File: src/rtl/tmds_pkg.sv
// Shared TMDS definitions: control-token encodings (also used by the encoder)
// and the receiver lock-state encoding.
package tmds_pkg;

  localparam logic [9:0] CTRL_TOKEN_00 = 10'h354;
  localparam logic [9:0] CTRL_TOKEN_01 = 10'h0AB;
  localparam logic [9:0] CTRL_TOKEN_10 = 10'h154;
  localparam logic [9:0] CTRL_TOKEN_11 = 10'h2AB;

  typedef enum logic [1:0] {
    SEARCH = 2'd0,
    SLIP   = 2'd1,
    LOCKED = 2'd2
  } lock_state_e;

  function automatic logic [3:0] ones8(input logic [7:0] v);
    logic [3:0] n;
    n = '0;
    for (int unsigned i = 0; i < 8; i++) begin
      n = n + {3'b000, v[i]};
    end
    return n;
  endfunction

endpackage

File: src/rtl/tmds_symbol_decode.sv
// Combinational TMDS symbol decode: control-token match, 10b->8b data
// recovery and the transition-minimisation consistency check.
module tmds_symbol_decode (
  input  logic [9:0] tmds_i,
  output logic       is_ctrl_o,
  output logic [1:0] cd_o,
  output logic [7:0] vd_o,
  output logic       err_o
);
  import tmds_pkg::*;

  logic [7:0] d;
  logic [7:0] vd;
  logic [3:0] n1;
  logic       use_xnor;

  always_comb begin
    is_ctrl_o = 1'b1;
    cd_o      = '0;
    case (tmds_i)
      CTRL_TOKEN_00: cd_o = 2'b00;
      CTRL_TOKEN_01: cd_o = 2'b01;
      CTRL_TOKEN_10: cd_o = 2'b10;
      CTRL_TOKEN_11: cd_o = 2'b11;
      default:       is_ctrl_o = 1'b0;
    endcase

    d     = tmds_i[9] ? ~tmds_i[7:0] : tmds_i[7:0];
    vd    = '0;
    vd[0] = d[0];
    for (int unsigned i = 1; i < 8; i++) begin
      vd[i] = tmds_i[8] ? (d[i] ^ d[i-1]) : ~(d[i] ^ d[i-1]);
    end

    // The encoder's XOR/XNOR choice is a function of the data, so bit 8 must agree.
    n1       = ones8(vd);
    use_xnor = (n1 > 4'd4) || ((n1 == 4'd4) && !vd[0]);
    err_o    = !is_ctrl_o && (tmds_i[8] != !use_xnor);
    vd_o     = vd;
  end

endmodule

File: src/rtl/tmds_decoder.sv
// TMDS channel decoder: registered symbol decode, error counting, and
// symbol-alignment lock FSM that requests deserializer bit slips.
module tmds_decoder #(
  parameter int unsigned CTRL_RUN     = 16,
  parameter int unsigned SLIP_TIMEOUT = 1024,
  parameter int unsigned SLIP_WAIT    = 8,
  parameter int unsigned ERR_LIMIT    = 8,
  parameter int unsigned ERR_WIN      = 1024
) (
  input  logic        clk,
  input  logic        rst_i,
  input  logic [9:0]  tmds_i,
  output logic [7:0]  vd_o,
  output logic [1:0]  cd_o,
  output logic        vde_o,
  output logic        err_o,
  output logic        locked_o,
  output logic        bitslip_o,
  output logic [15:0] err_cnt_o
);
  import tmds_pkg::*;

  localparam int unsigned RUN_W  = $clog2(CTRL_RUN + 1);
  localparam int unsigned TMO_W  = $clog2(SLIP_TIMEOUT + 1);
  localparam int unsigned WAIT_W = $clog2(SLIP_WAIT + 1);
  localparam int unsigned WIN_W  = $clog2(ERR_WIN + 1);
  localparam int unsigned ERR_W  = $clog2(ERR_LIMIT + 1);

  logic       sym_is_ctrl;
  logic [1:0] sym_cd;
  logic [7:0] sym_vd;
  logic       sym_err;

  tmds_symbol_decode u_decode (
    .tmds_i    (tmds_i),
    .is_ctrl_o (sym_is_ctrl),
    .cd_o      (sym_cd),
    .vd_o      (sym_vd),
    .err_o     (sym_err)
  );

  lock_state_e state_q, state_d;
  logic [RUN_W-1:0]  run_q, run_d, run_inc;
  logic [TMO_W-1:0]  tmo_q, tmo_d;
  logic [WAIT_W-1:0] wait_q, wait_d;
  logic [WIN_W-1:0]  win_q, win_d;
  logic [ERR_W-1:0]  win_err_q, win_err_d, win_err_inc;
  logic              win_wrap;
  logic              bitslip_q, bitslip_d;
  logic [7:0]        vd_q, vd_d;
  logic [1:0]        cd_q, cd_d;
  logic              vde_q, vde_d;
  logic              err_q, err_d;
  logic [15:0]       err_cnt_q, err_cnt_d;

  always_comb begin
    vd_d      = vd_q;
    cd_d      = cd_q;
    vde_d     = vde_q;
    err_d     = sym_err;
    err_cnt_d = err_cnt_q;
    if (sym_is_ctrl) begin
      cd_d  = sym_cd;
      vde_d = 1'b0;
    end else begin
      vd_d  = sym_vd;
      vde_d = 1'b1;
    end
    if (sym_err && (err_cnt_q != '1)) begin
      err_cnt_d = err_cnt_q + 16'd1;
    end
  end

  always_comb begin
    state_d     = state_q;
    run_d       = run_q;
    tmo_d       = tmo_q;
    wait_d      = wait_q;
    win_d       = win_q;
    win_err_d   = win_err_q;
    bitslip_d   = 1'b0;
    run_inc     = sym_is_ctrl ? run_q + RUN_W'(1) : '0;
    win_err_inc = win_err_q + ERR_W'(sym_err);
    win_wrap    = (win_q == WIN_W'(ERR_WIN - 1));

    case (state_q)
      SEARCH: begin
        run_d = run_inc;
        tmo_d = tmo_q + TMO_W'(1);
        // Lock is tested first so a run completing on the timeout symbol wins.
        if (run_inc == RUN_W'(CTRL_RUN)) begin
          state_d   = LOCKED;
          run_d     = '0;
          tmo_d     = '0;
          win_d     = '0;
          win_err_d = '0;
        end else if (tmo_q == TMO_W'(SLIP_TIMEOUT - 1)) begin
          state_d   = SLIP;
          bitslip_d = 1'b1;
          run_d     = '0;
          tmo_d     = '0;
          wait_d    = '0;
        end
      end
      SLIP: begin
        if (wait_q == WAIT_W'(SLIP_WAIT - 1)) begin
          state_d = SEARCH;
          wait_d  = '0;
          run_d   = '0;
          tmo_d   = '0;
        end else begin
          wait_d = wait_q + WAIT_W'(1);
        end
      end
      LOCKED: begin
        win_d = win_wrap ? '0 : win_q + WIN_W'(1);
        if (win_err_inc == ERR_W'(ERR_LIMIT)) begin
          state_d   = SEARCH;
          run_d     = '0;
          tmo_d     = '0;
          win_d     = '0;
          win_err_d = '0;
        end else if (win_wrap) begin
          win_err_d = '0;
        end else begin
          win_err_d = win_err_inc;
        end
      end
      default: begin
        state_d = SEARCH;
        run_d   = '0;
        tmo_d   = '0;
      end
    endcase
  end

  always_ff @(posedge clk) begin
    if (rst_i) begin
      state_q   <= SEARCH;
      run_q     <= '0;
      tmo_q     <= '0;
      wait_q    <= '0;
      win_q     <= '0;
      win_err_q <= '0;
      bitslip_q <= 1'b0;
      vd_q      <= '0;
      cd_q      <= '0;
      vde_q     <= 1'b0;
      err_q     <= 1'b0;
      err_cnt_q <= '0;
    end else begin
      state_q   <= state_d;
      run_q     <= run_d;
      tmo_q     <= tmo_d;
      wait_q    <= wait_d;
      win_q     <= win_d;
      win_err_q <= win_err_d;
      bitslip_q <= bitslip_d;
      vd_q      <= vd_d;
      cd_q      <= cd_d;
      vde_q     <= vde_d;
      err_q     <= err_d;
      err_cnt_q <= err_cnt_d;
    end
  end

  assign vd_o      = vd_q;
  assign cd_o      = cd_q;
  assign vde_o     = vde_q;
  assign err_o     = err_q;
  assign err_cnt_o = err_cnt_q;
  assign bitslip_o = bitslip_q;
  assign locked_o  = (state_q == LOCKED);

endmodule

File: config.mk
export PLATFORM = ihp-sg13g2
export DESIGN_NAME = tmds_decoder
export DESIGN_NICKNAME = d
export VERILOG_FILES = /design/src/rtl/tmds_pkg.sv /design/src/rtl/tmds_symbol_decode.sv /design/src/rtl/tmds_decoder.sv
export SDC_FILE = /design/constraint.sdc
export NUM_CORES = 1
export LEC_CHECK = 0
export BUFFER_PORTS_ARGS = -buffer_cell sg13g2_buf_4
export CAP_MARGIN = 20
export CORE_ASPECT_RATIO = 0.9
export CORE_MARGIN = 18
export CORE_UTILIZATION = 37
export DETAILED_ROUTE_END_ITERATION = 12
export GPL_ROUTABILITY_DRIVEN = 0
export PLACE_DENSITY_LB_ADDON = 0.05
export SETUP_SLACK_MARGIN = 0.02
export SLEW_MARGIN = 10
export SYNTH_ARGS = -nofsm -noshare
export SYNTH_HDL_FRONTEND = slang
export SYNTH_SLANG_ARGS = --single-unit
export TNS_END_PERCENT = 20
File: constraint.sdc
create_clock -name clk -period 2.6 [get_ports clk]
set_clock_uncertainty 0.2 [all_clocks]
set_input_delay 0.39 -clock clk [delete_from_list [all_inputs] [get_ports clk]]
set_output_delay 0.39 -clock clk [all_outputs]
set_load 0.005 [all_outputs]
==> results of run 1 <==
==> layout by cell type (no fill, tap or decap), drive strengths merged, types with 25 or more instances in the layout <==
cell type,netlist,routed
buf,35,99
dfrbpq,66,66
tiehi,1,66
nand2,66,66
a21oi,51,51
inv,30,44
o21ai,44,44
nor2,40,40
nor3,27,27
nand3,25,25
==> registers in the layout, summed over array words and instances (netlist names) <==
register	cells
win_err_q	4
err_o	1
bitslip_o	1
err_cnt_o	16
cd_o	2
win_q	11
state_q	2
vde_o	1
run_q	5
vd_o	8
wait_q	4
tmo_q	11
==> worst min path at each step <==
stage,end,from,slack [ns],cells after the start
after floorplan,tmo_q[10]$_SDFFE_PP0P_,tmo_q[10]$_SDFFE_PP0P_,0.05,2
after detailed placement,run_q[4]$_SDFFE_PP0P_,run_q[4]$_SDFFE_PP0P_,0.06,2
after CTS,run_q[4]$_SDFFE_PP0P_,run_q[4]$_SDFFE_PP0P_,0.07,2
final,run_q[4]$_SDFFE_PP0P_,run_q[4]$_SDFFE_PP0P_,0.07,2
after global placement,run_q[4]$_SDFFE_PP0P_,run_q[4]$_SDFFE_PP0P_,0.06,2
after global routing,run_q[4]$_SDFFE_PP0P_,run_q[4]$_SDFFE_PP0P_,0.09,2
==> power by group <==
group	total (W)	switching, W	internal [W]
combinational	0.000250	0.000143	0.000107
sequential	0.00142	0.0000140	0.00141
clock	0.00131	0.000377	0.000936
total	0.00298	0.000533	0.00245
==> metal layers <==
metal,wire length [um],global-route usage (%),vias up
Metal4,225,0,0
Metal3,6484,10.33,61
Metal5,0,0,-
Metal1,-,-,2188
Metal2,7620,14.97,1710
==> cell type report <==
class / count / area [sq um] / share of cell area [%]
Clock buffer: 17 / 749.3 / 7.664
Clock inverter: 14 / 76.20 / 0.7794
Inverter: 30 / 163.3 / 1.670
Multi-Input combinational cell: 420 / 4184 / 42.79
Sequential cell: 66 / 3233 / 33.07
Tie cell: 66 / 479.0 / 4.899
Timing Repair Buffer: 82 / 892.7 / 9.130
==> kinds of logic (layout without fill, tap and decap cells) <==
kind of cell,count (synthesis),count (layout),share of synthesized area [%]
other cells,1,66,0.09164
xor+xnor,17,17,3.116
mux,12,12,2.772
compound gates,114,114,14.02
flops,66,66,40.83
buf+inv,65,143,6.254
simple gates,277,277,32.92
==> worst max-delay path, cell delays in order <==
cell and delay, ns:
buf_4 0.08, buf_1 0.12, nor2b_1 0.12, mux2_1 0.12
a221oi_1 0.20, nand2_1 0.23, nand4_1 0.10, nand4_1 0.17
nor2_2 0.18, buf_1 0.19, buf_1 0.11, or3_1 0.08
a21oi_1 0.05
==> metrics by stage <==
stage / worst slack, ns / instances
floorplan: 0.4196 / 617
global placement: 0.1736 / 664
detailed placement: 0.1387 / 664
CTS: 0.4295 / 695
global route: 0.2318 / 695
finish: 0.4243 / 695
==> results.cfg, run 1 <==
[setup_path]
r2r_cells = 9
cp_max_fo = 8
crit_path_end = err_cnt_o[2]$_SDFFE_PP0P_
crit_start = tmds_i[8]
r2r_end = wait_q[2]$_SDFFE_PP0P_
cp-end-kind = register
ff2ff_setup_slack_ns = 0.46
cp.arrival_ns = 2.15
crit_path_start_kind = primary input
cp.required_ns = 2.58
critPathKind = primary input to register
rr_startpoint = tmo_q[0]$_SDFFE_PP0P_

[timing]
setup_tns_ns = 0
fmax_ghz = 0.4596
fanout_violations = 1
slew-limit-headroom_pct = 83.84
setup_viol = 0
slew_viol_final = 0
fin_crit_sh_pct = 83.68
finalHoldViolCount = 0
grt_setup_unrepaired = no
min_period_ns = 2.176
hold_ws_ns = 0.06789
worst_pin_slew_ns = 0.4053

[worst_hold_path]
holdCritPathClass = register to register

[run]
maxCapViolations = 0

[drt]
routed_wl_mm = 14.33
drtIter0Drc = 152
vias = 3959
wire_per_inst_um = 20.62
drc = 0
antenna_left = 0
via_per_inst = 5.696
dr.pass1.iters = 4

[clock_tree]
ctsHoldBuffers = 0
clk_path_buf_depth = 2
cts_tree = done
cts_setup_buffers = 0
cts.sinks = 66
htree_levels = 4
post_cts_resized = 0
clk_latency_ns = 0.30
root_buffer = buf_8
clk_pin_slew_ns = 0.03
numCtsBuffers = 17

[place]
post-dp-hpwl_mm = 11.11
numPortBuffers = 41
dpl_cell_area_sq_um = 8952

[logic_synthesis]
synth_cell_types = 37
syn-cell-area_sq_um = 7920
yosys-top-cells-count = 66 x dfrbpq_1, 64 x nand2_1, 50 x a21oi_1
ys_seq_area_share_pct = 40.83
syn_area_per_cell_sq_um = 14.35
synth_cells = 552
ys.flop_type = dfrbpq_1
synth_area_leaders = dfrbpq_1 41%, nand2_1 5.9%, a21oi_1 5.7%
synth-seq-cells = 66
synth_area_leader_cell = dfrbpq_1
yosysMostFrequentCell = dfrbpq_1
yosysWarnings = 1
synth_top_cell_area_share_pct = 40.83

[power]
irDropWorstVdd_uv = 3770
powerDensity_nw_per_um2 = 305.1
power.total_w = 0.002983
cellLeakagePower_nw = 742.1

[global_route]
grt_pass1_vias = 4053
grt_usage_pct = 6.201
grt_pass1_wl_mm = 24.27
antenna_found_initial = 0
overflow = 0
grt_start_max_net_pins = 17

[outcome]
violations = max-fanout violations
status = finished with violations

[cells_and_area]
diodes = 0
stdcell_area_sq_um = 9778
fillCellCount = 1274
syn2layout_area_growth_pct = 23.46
layout.nets = 695
drive_gt1_share_pct = 10.07
fin_util_pct = 46.78

[die]
dieHeight_um = 174.8
fp.dieW_um = 190.2
placeableCoreArea_sq_um = 20900
die_area_sq_um = 33250
taps = 0
ios = 42
num_rows = 36
start_util_pct = 37.89
(Power assumes the default switching activity.)
==> run 2, diff against run 1 <==
clock period = 1.95 ns   (was 2.6 ns; I/O delays follow)
==> run 2 against run 1 <==
  * The run still ends with max-fanout violations unresolved
  * Clock power grew 34%
  * Total power grew 36%
  * Final cell count grew 13%
  * Sequential share of layout area shrank 2.8 points
==> results.cfg, run 2 (synthesized netlist as in run 1, its figures left out) <==
[global_route]
grt_usage_pct = 6.686
grt_start_max_net_pins = 17
grt_pass1_wl_mm = 26.21
antenna_found_initial = 0
overflow = 0
grt_pass1_vias = 4384

[setup_path]
path_delay_family = multiplexers
crit_buf_inv = 3
cp_slowest_cell = mux2_1
rr_startpoint = err_cnt_o[3]$_SDFFE_PP0P_
r2r_end = err_cnt_o[2]$_SDFFE_PP0P_
cp.required_ns = 1.93
ff2ff_setup_slack_ns = 0.12
cp-end-kind = register
critPathKind = primary input to register
critical_path.cell_chain = buf_4 > xnor2_1 > mux2_1 > a22oi_1 > nor2b_1 > o21ai_1 > mux2_2 > nor2_2 > buf_2 > buf_8 > nor4_2 > mux2_1
max_stage_delay_ns = 0.21
cp.arrival_ns = 1.87
crit_path_start_kind = primary input
cp_max_fo = 8
r2r_cells = 11
crit_path_frequent_cell = mux2_1

[timing]
fanout_violations = 1
min_period_ns = 1.882
fin_crit_sh_pct = 96.50
setup_viol = 0
worst_pin_slew_ns = 0.3930
finalHoldViolCount = 0
grt_setup_unrepaired = yes
worst_slack_ns = 0.06821
slew-limit-headroom_pct = 84.33
slew_viol_final = 0
setup_tns_ns = 0
hold_ws_ns = 0.06036
fmax_ghz = 0.5314

[die]
dieHeight_um = 174.8
placeableCoreArea_sq_um = 20900
num_rows = 36
taps = 0
fp.dieW_um = 190.2
die_area_sq_um = 33250
ios = 42
start_util_pct = 37.89

[drt]
vias = 4242
antenna_left = 0
drc = 0
dr.pass1.iters = 4
wl_metal2_mm = 8.626
topRoutingLayerUsed = Metal4
drtIter0Drc = 175
wire_per_inst_um = 20.06
routed_wl_mm = 15.75
wl_metal3_mm = 6.979
dr_wl_metal4_um = 141
via_per_inst = 5.404

[worst_hold_path]
min-delay-start = tmds_i[0]
hold_depth = 4
holdPathEnd = vd_o[0]$_SDFFE_PP0N_
holdCritPathClass = primary input to register

[cells_and_area]
register_area_sq_um = 3233
largest_reg_flops = 16
layout_common_cells = 106 x buf_1, 66 x dfrbpq_1, 66 x tiehi
drive_gt1_share_pct = 13.38
fillCellCount = 1244
syn2layout_area_growth_pct = 35.03
fin_util_pct = 51.16
diodes = 0
layout.nets = 785
multi_input_area_sq_um = 4233
final_common_cell = buf_1

[clock_tree]
clk_pin_slew_ns = 0.03
cts_tree = done
numCtsBuffers = 17
cts.sinks = 66
htree_levels = 4
root_buffer = buf_8
clk_latency_ns = 0.30
clk_path_buf_depth = 2

[power]
cellLeakagePower_nw = 692.9
irDropWorstVdd_uv = 6017
powerDensity_nw_per_um2 = 380.3

[run]
maxCapViolations = 0

[place]
post-dp-hpwl_mm = 12.16
pre_cts_ws_ns = -0.2800
numPortBuffers = 41

[outcome]
status = finished with violations
violations = max-fanout violations
-- run 2: changes by cell type in the layout (fill, tap and decap cells not counted), sizes merged --
| cell | before | now |
|---|---|---|
| buf | 99 | 188 |
| dlygate4sd3 | 0 | 1 |
-- run 2: worst register-to-register path, stage by stage (launching register included) --
cell and delay, ns:
dfrbpq_1 0.21, and4_2 0.24, and4_1 0.18, and2_2 0.13
nand2_2 0.07, nor3_2 0.12, nand3_1 0.12, buf_2 0.12
buf_4 0.10, nand3_1 0.07, or3_1 0.08, a21oi_1 0.06
-- run 2: cell type report --
cell class                      instances  area share [%]
Inverter                               30           1.544
Multi-Input combinational cell        420           39.58
Timing Repair Buffer                  172           16.44
Clock buffer                           17           7.007
Tie cell                               66           4.479
Clock inverter                         14          0.7126
Sequential cell                        66           30.23
-- run 2: power breakdown --
group / internal (W) / switching (W) / total [W]
Combinational: 0.000206 / 0.000223 / 0.000428
Sequential: 0.00187 / 0.0000118 / 0.00189
Clock: 0.00125 / 0.000504 / 0.00175
Total: 0.00333 / 0.000738 / 0.00407
-- run 2: timing repair --
| action | CTS | global route |
|---|---|---|
| hold buffers | 1 | 0 |
| gates resized for setup | 0 | 22 |
| endpoints found under the setup margin | 0 | 47 |
| setup buffers | 0 | 8 |
| endpoints found under the hold margin | 1 | 0 |
-- run 2: worst max-delay path by stage --
| stage | start | endpoint | slack, ns | depth (start not counted) |
|---|---|---|---|---|
| 3_5_place_dp | tmds_i[3] | err_cnt_o[2]$_SDFFE_PP0P_ | -0.28 | 12 |
| 2_1_floorplan | tmds_i[3] | err_cnt_o[4]$_SDFFE_PP0P_ | -0.09 | 11 |
| 3_3_place_gp | tmds_i[3] | err_cnt_o[2]$_SDFFE_PP0P_ | -0.21 | 12 |
| 4_1_cts | err_cnt_o[3]$_SDFFE_PP0P_ | err_cnt_o[2]$_SDFFE_PP0P_ | 0.02 | 10 |
| 6_report | tmds_i[4] | err_cnt_o[13]$_SDFFE_PP0P_ | 0.07 | 12 |
| 5_1_grt | win_err_q[0]$_SDFFE_PP0P_ | tmo_q[7]$_SDFFE_PP0P_ | -0.06 | 10 |
-- run 2: through the flow --
stage                     cell area [sq um]  std cells  total power [W]
after global placement                 9624        745         0.002295
after CTS                             10470        777         0.004086
after global routing                  10690        785         0.004227
after floorplan                        8401        617         0.002156
final                                 10690        785         0.004067
after detailed placement               9624        745         0.002302
-- run 2: per-layer routing --
metal | track usage (%) | vias to the layer above
Metal1 | - | 2369
Metal2 | 16.70 | 1838
Metal3 | 10.70 | 35
Metal5 | 0 | -
Metal4 | 0 | 0
==> run 3, diff against run 2 <==
PLACE_DENSITY = 0.6   (was unset)
PLACE_DENSITY_LB_ADDON = unset   (was 0.05)
==> run 3 against run 2 <==
  * The flow still finishes with violations (max-fanout violations)
  * Flip-flop and latch count unchanged
  * First-iteration DRC count shrank 1.1%
  * Combinational power up 4%
  * Final cell count decreased by 0.25%
  * Die area stayed put
  * Clock power about the same
  * Total power grew 0.86%
  * Worst setup slack improved by 0.0050 ns
  * Core utilization did not move
  * Routed wire length is 1.8% lower
  * Via count increased by 3.5%
  * Critical path type unchanged
  * Highest routed layer unchanged
==> results.cfg, run 3 (synthesized netlist as in run 1, its figures left out) <==
[drt]
topRoutingLayerUsed = Metal4
wl_metal2_mm = 8.436
antenna_left = 0
drc = 0
wire_per_inst_um = 19.75
dr.pass1.iters = 5
dr_wl_metal4_um = 367
routed_wl_mm = 15.46
vias = 4390
drtIter0Drc = 173
wl_metal3_mm = 6.659
via_per_inst = 5.607

[timing]
slew-limit-headroom_pct = 89.30
fmax_ghz = 0.5328
finalHoldViolCount = 0
worst_pin_slew_ns = 0.2682
fin_crit_sh_pct = 96.25
slew_viol_final = 0
setup_tns_ns = 0
fanout_violations = 1
setup_viol = 0
grt_setup_unrepaired = yes
min_period_ns = 1.877
worst_slack_ns = 0.07317

[cells_and_area]
layout.nets = 783
layout_common_cells = 105 x buf_1, 66 x tiehi, 64 x dfrbpq_1
drive_gt1_share_pct = 13.54
final_common_cell = buf_1
largest_reg_flops = 16
register_area_sq_um = 3237
diodes = 0
syn2layout_area_growth_pct = 35.03
fillCellCount = 1239
fin_cells = 783
multi_input_area_sq_um = 4248

[clock_tree]
htree_levels = 4
numCtsBuffers = 17
clk_path_buf_depth = 2
cts.sinks = 66
root_buffer = buf_8
clk_latency_ns = 0.30
clk_pin_slew_ns = 0.03
cts_tree = done

[place]
pre_cts_ws_ns = -0.2634
numPortBuffers = 41
post-dp-hpwl_mm = 11.97
place_inst = 742

[die]
num_rows = 36
dieHeight_um = 174.8
start_util_pct = 37.89
fp.dieW_um = 190.2
ios = 42
placeableCoreArea_sq_um = 20900
taps = 0
die_area_sq_um = 33250

[power]
power.total_w = 0.004102
irDropWorstVdd_uv = 5791
powerDensity_nw_per_um2 = 383.6
cellLeakagePower_nw = 695.2

[outcome]
status = finished with violations
violations = max-fanout violations

[run]
maxCapViolations = 0

[global_route]
antenna_found_initial = 0
grt_pass1_vias = 4275
grt_usage_pct = 6.430
overflow = 0
grt_start_max_net_pins = 17
grt_pass1_wl_mm = 25.24

[setup_path]
critPathKind = primary input to register
cp-end-kind = register
crit_path_start_kind = primary input
cp.required_ns = 1.93
cp_max_fo = 8
cp.arrival_ns = 1.85

[worst_hold_path]
holdCritPathClass = register to register
run 3: layer usage:
layer / track usage, % / vias up
Metal1: - / 2365
Metal2: 16.27 / 1924
Metal3: 10.12 / 101
Metal4: 0.01339 / 0
Metal5: 0 / -
run 3: cell type report:
cell class	count	area share, %
flip-flops and latches	66	30.27
repair buffers	170	16.27
multi-input cells	420	39.72
inverters	30	1.544
tie cells	66	4.479
clock inverters	14	0.7126
clock buffers	17	7.007
run 3: stage by stage:
step                utilization, %  cell area, sq um  hold WS, ns
floorplan                        -              8401      0.04863
global placement             46.22              9662      0.06032
detailed placement           46.22              9662      0.06512
CTS                          50.25             10500      0.07314
global route                 51.16             10690      0.08026
finish                       51.16             10690      0.06737
run 3: worst paths after layout:
path	from	to	slack (ns)	depth (start not counted)
worst min register to register	run_q[4]$_SDFFE_PP0P_	run_q[4]$_SDFFE_PP0P_	0.07	2
worst max-delay path	tmds_i[2]	win_err_q[1]$_SDFFE_PP0P_	0.07	16
worst min-delay path	run_q[4]$_SDFFE_PP0P_	run_q[4]$_SDFFE_PP0P_	0.07	2
worst max register to register	err_cnt_o[2]$_SDFFE_PP0P_	err_cnt_o[15]$_SDFFE_PP0P_	0.14	9
run 3: worst max-delay path: stages:
cell and delay, ns:
buf_16 0.06, buf_2 0.11, buf_1 0.09, buf_1 0.06, nand2_1 0.04, a21oi_1 0.08
a221oi_1 0.12, buf_2 0.13, buf_1 0.08, and2_1 0.12, nor2_1 0.05, mux2_2 0.14
buf_1 0.11, o21ai_1 0.12, mux2_1 0.18, a21oi_1 0.06
run 3: power by group:
part	switching (W)	total (W)	internal [W]
clock	0.000519	0.00177	0.00125
combinational	0.000222	0.000443	0.000221
sequential	0.0000159	0.00189	0.00188
total	0.000756	0.00410	0.00334
run 3: repair_timing:
action	4_1_cts	5_1_grt
setup endpoints to repair	0	36
hold endpoints to repair	2	0
setup buffers	0	9
resized for setup	0	22
hold buffers	1	0
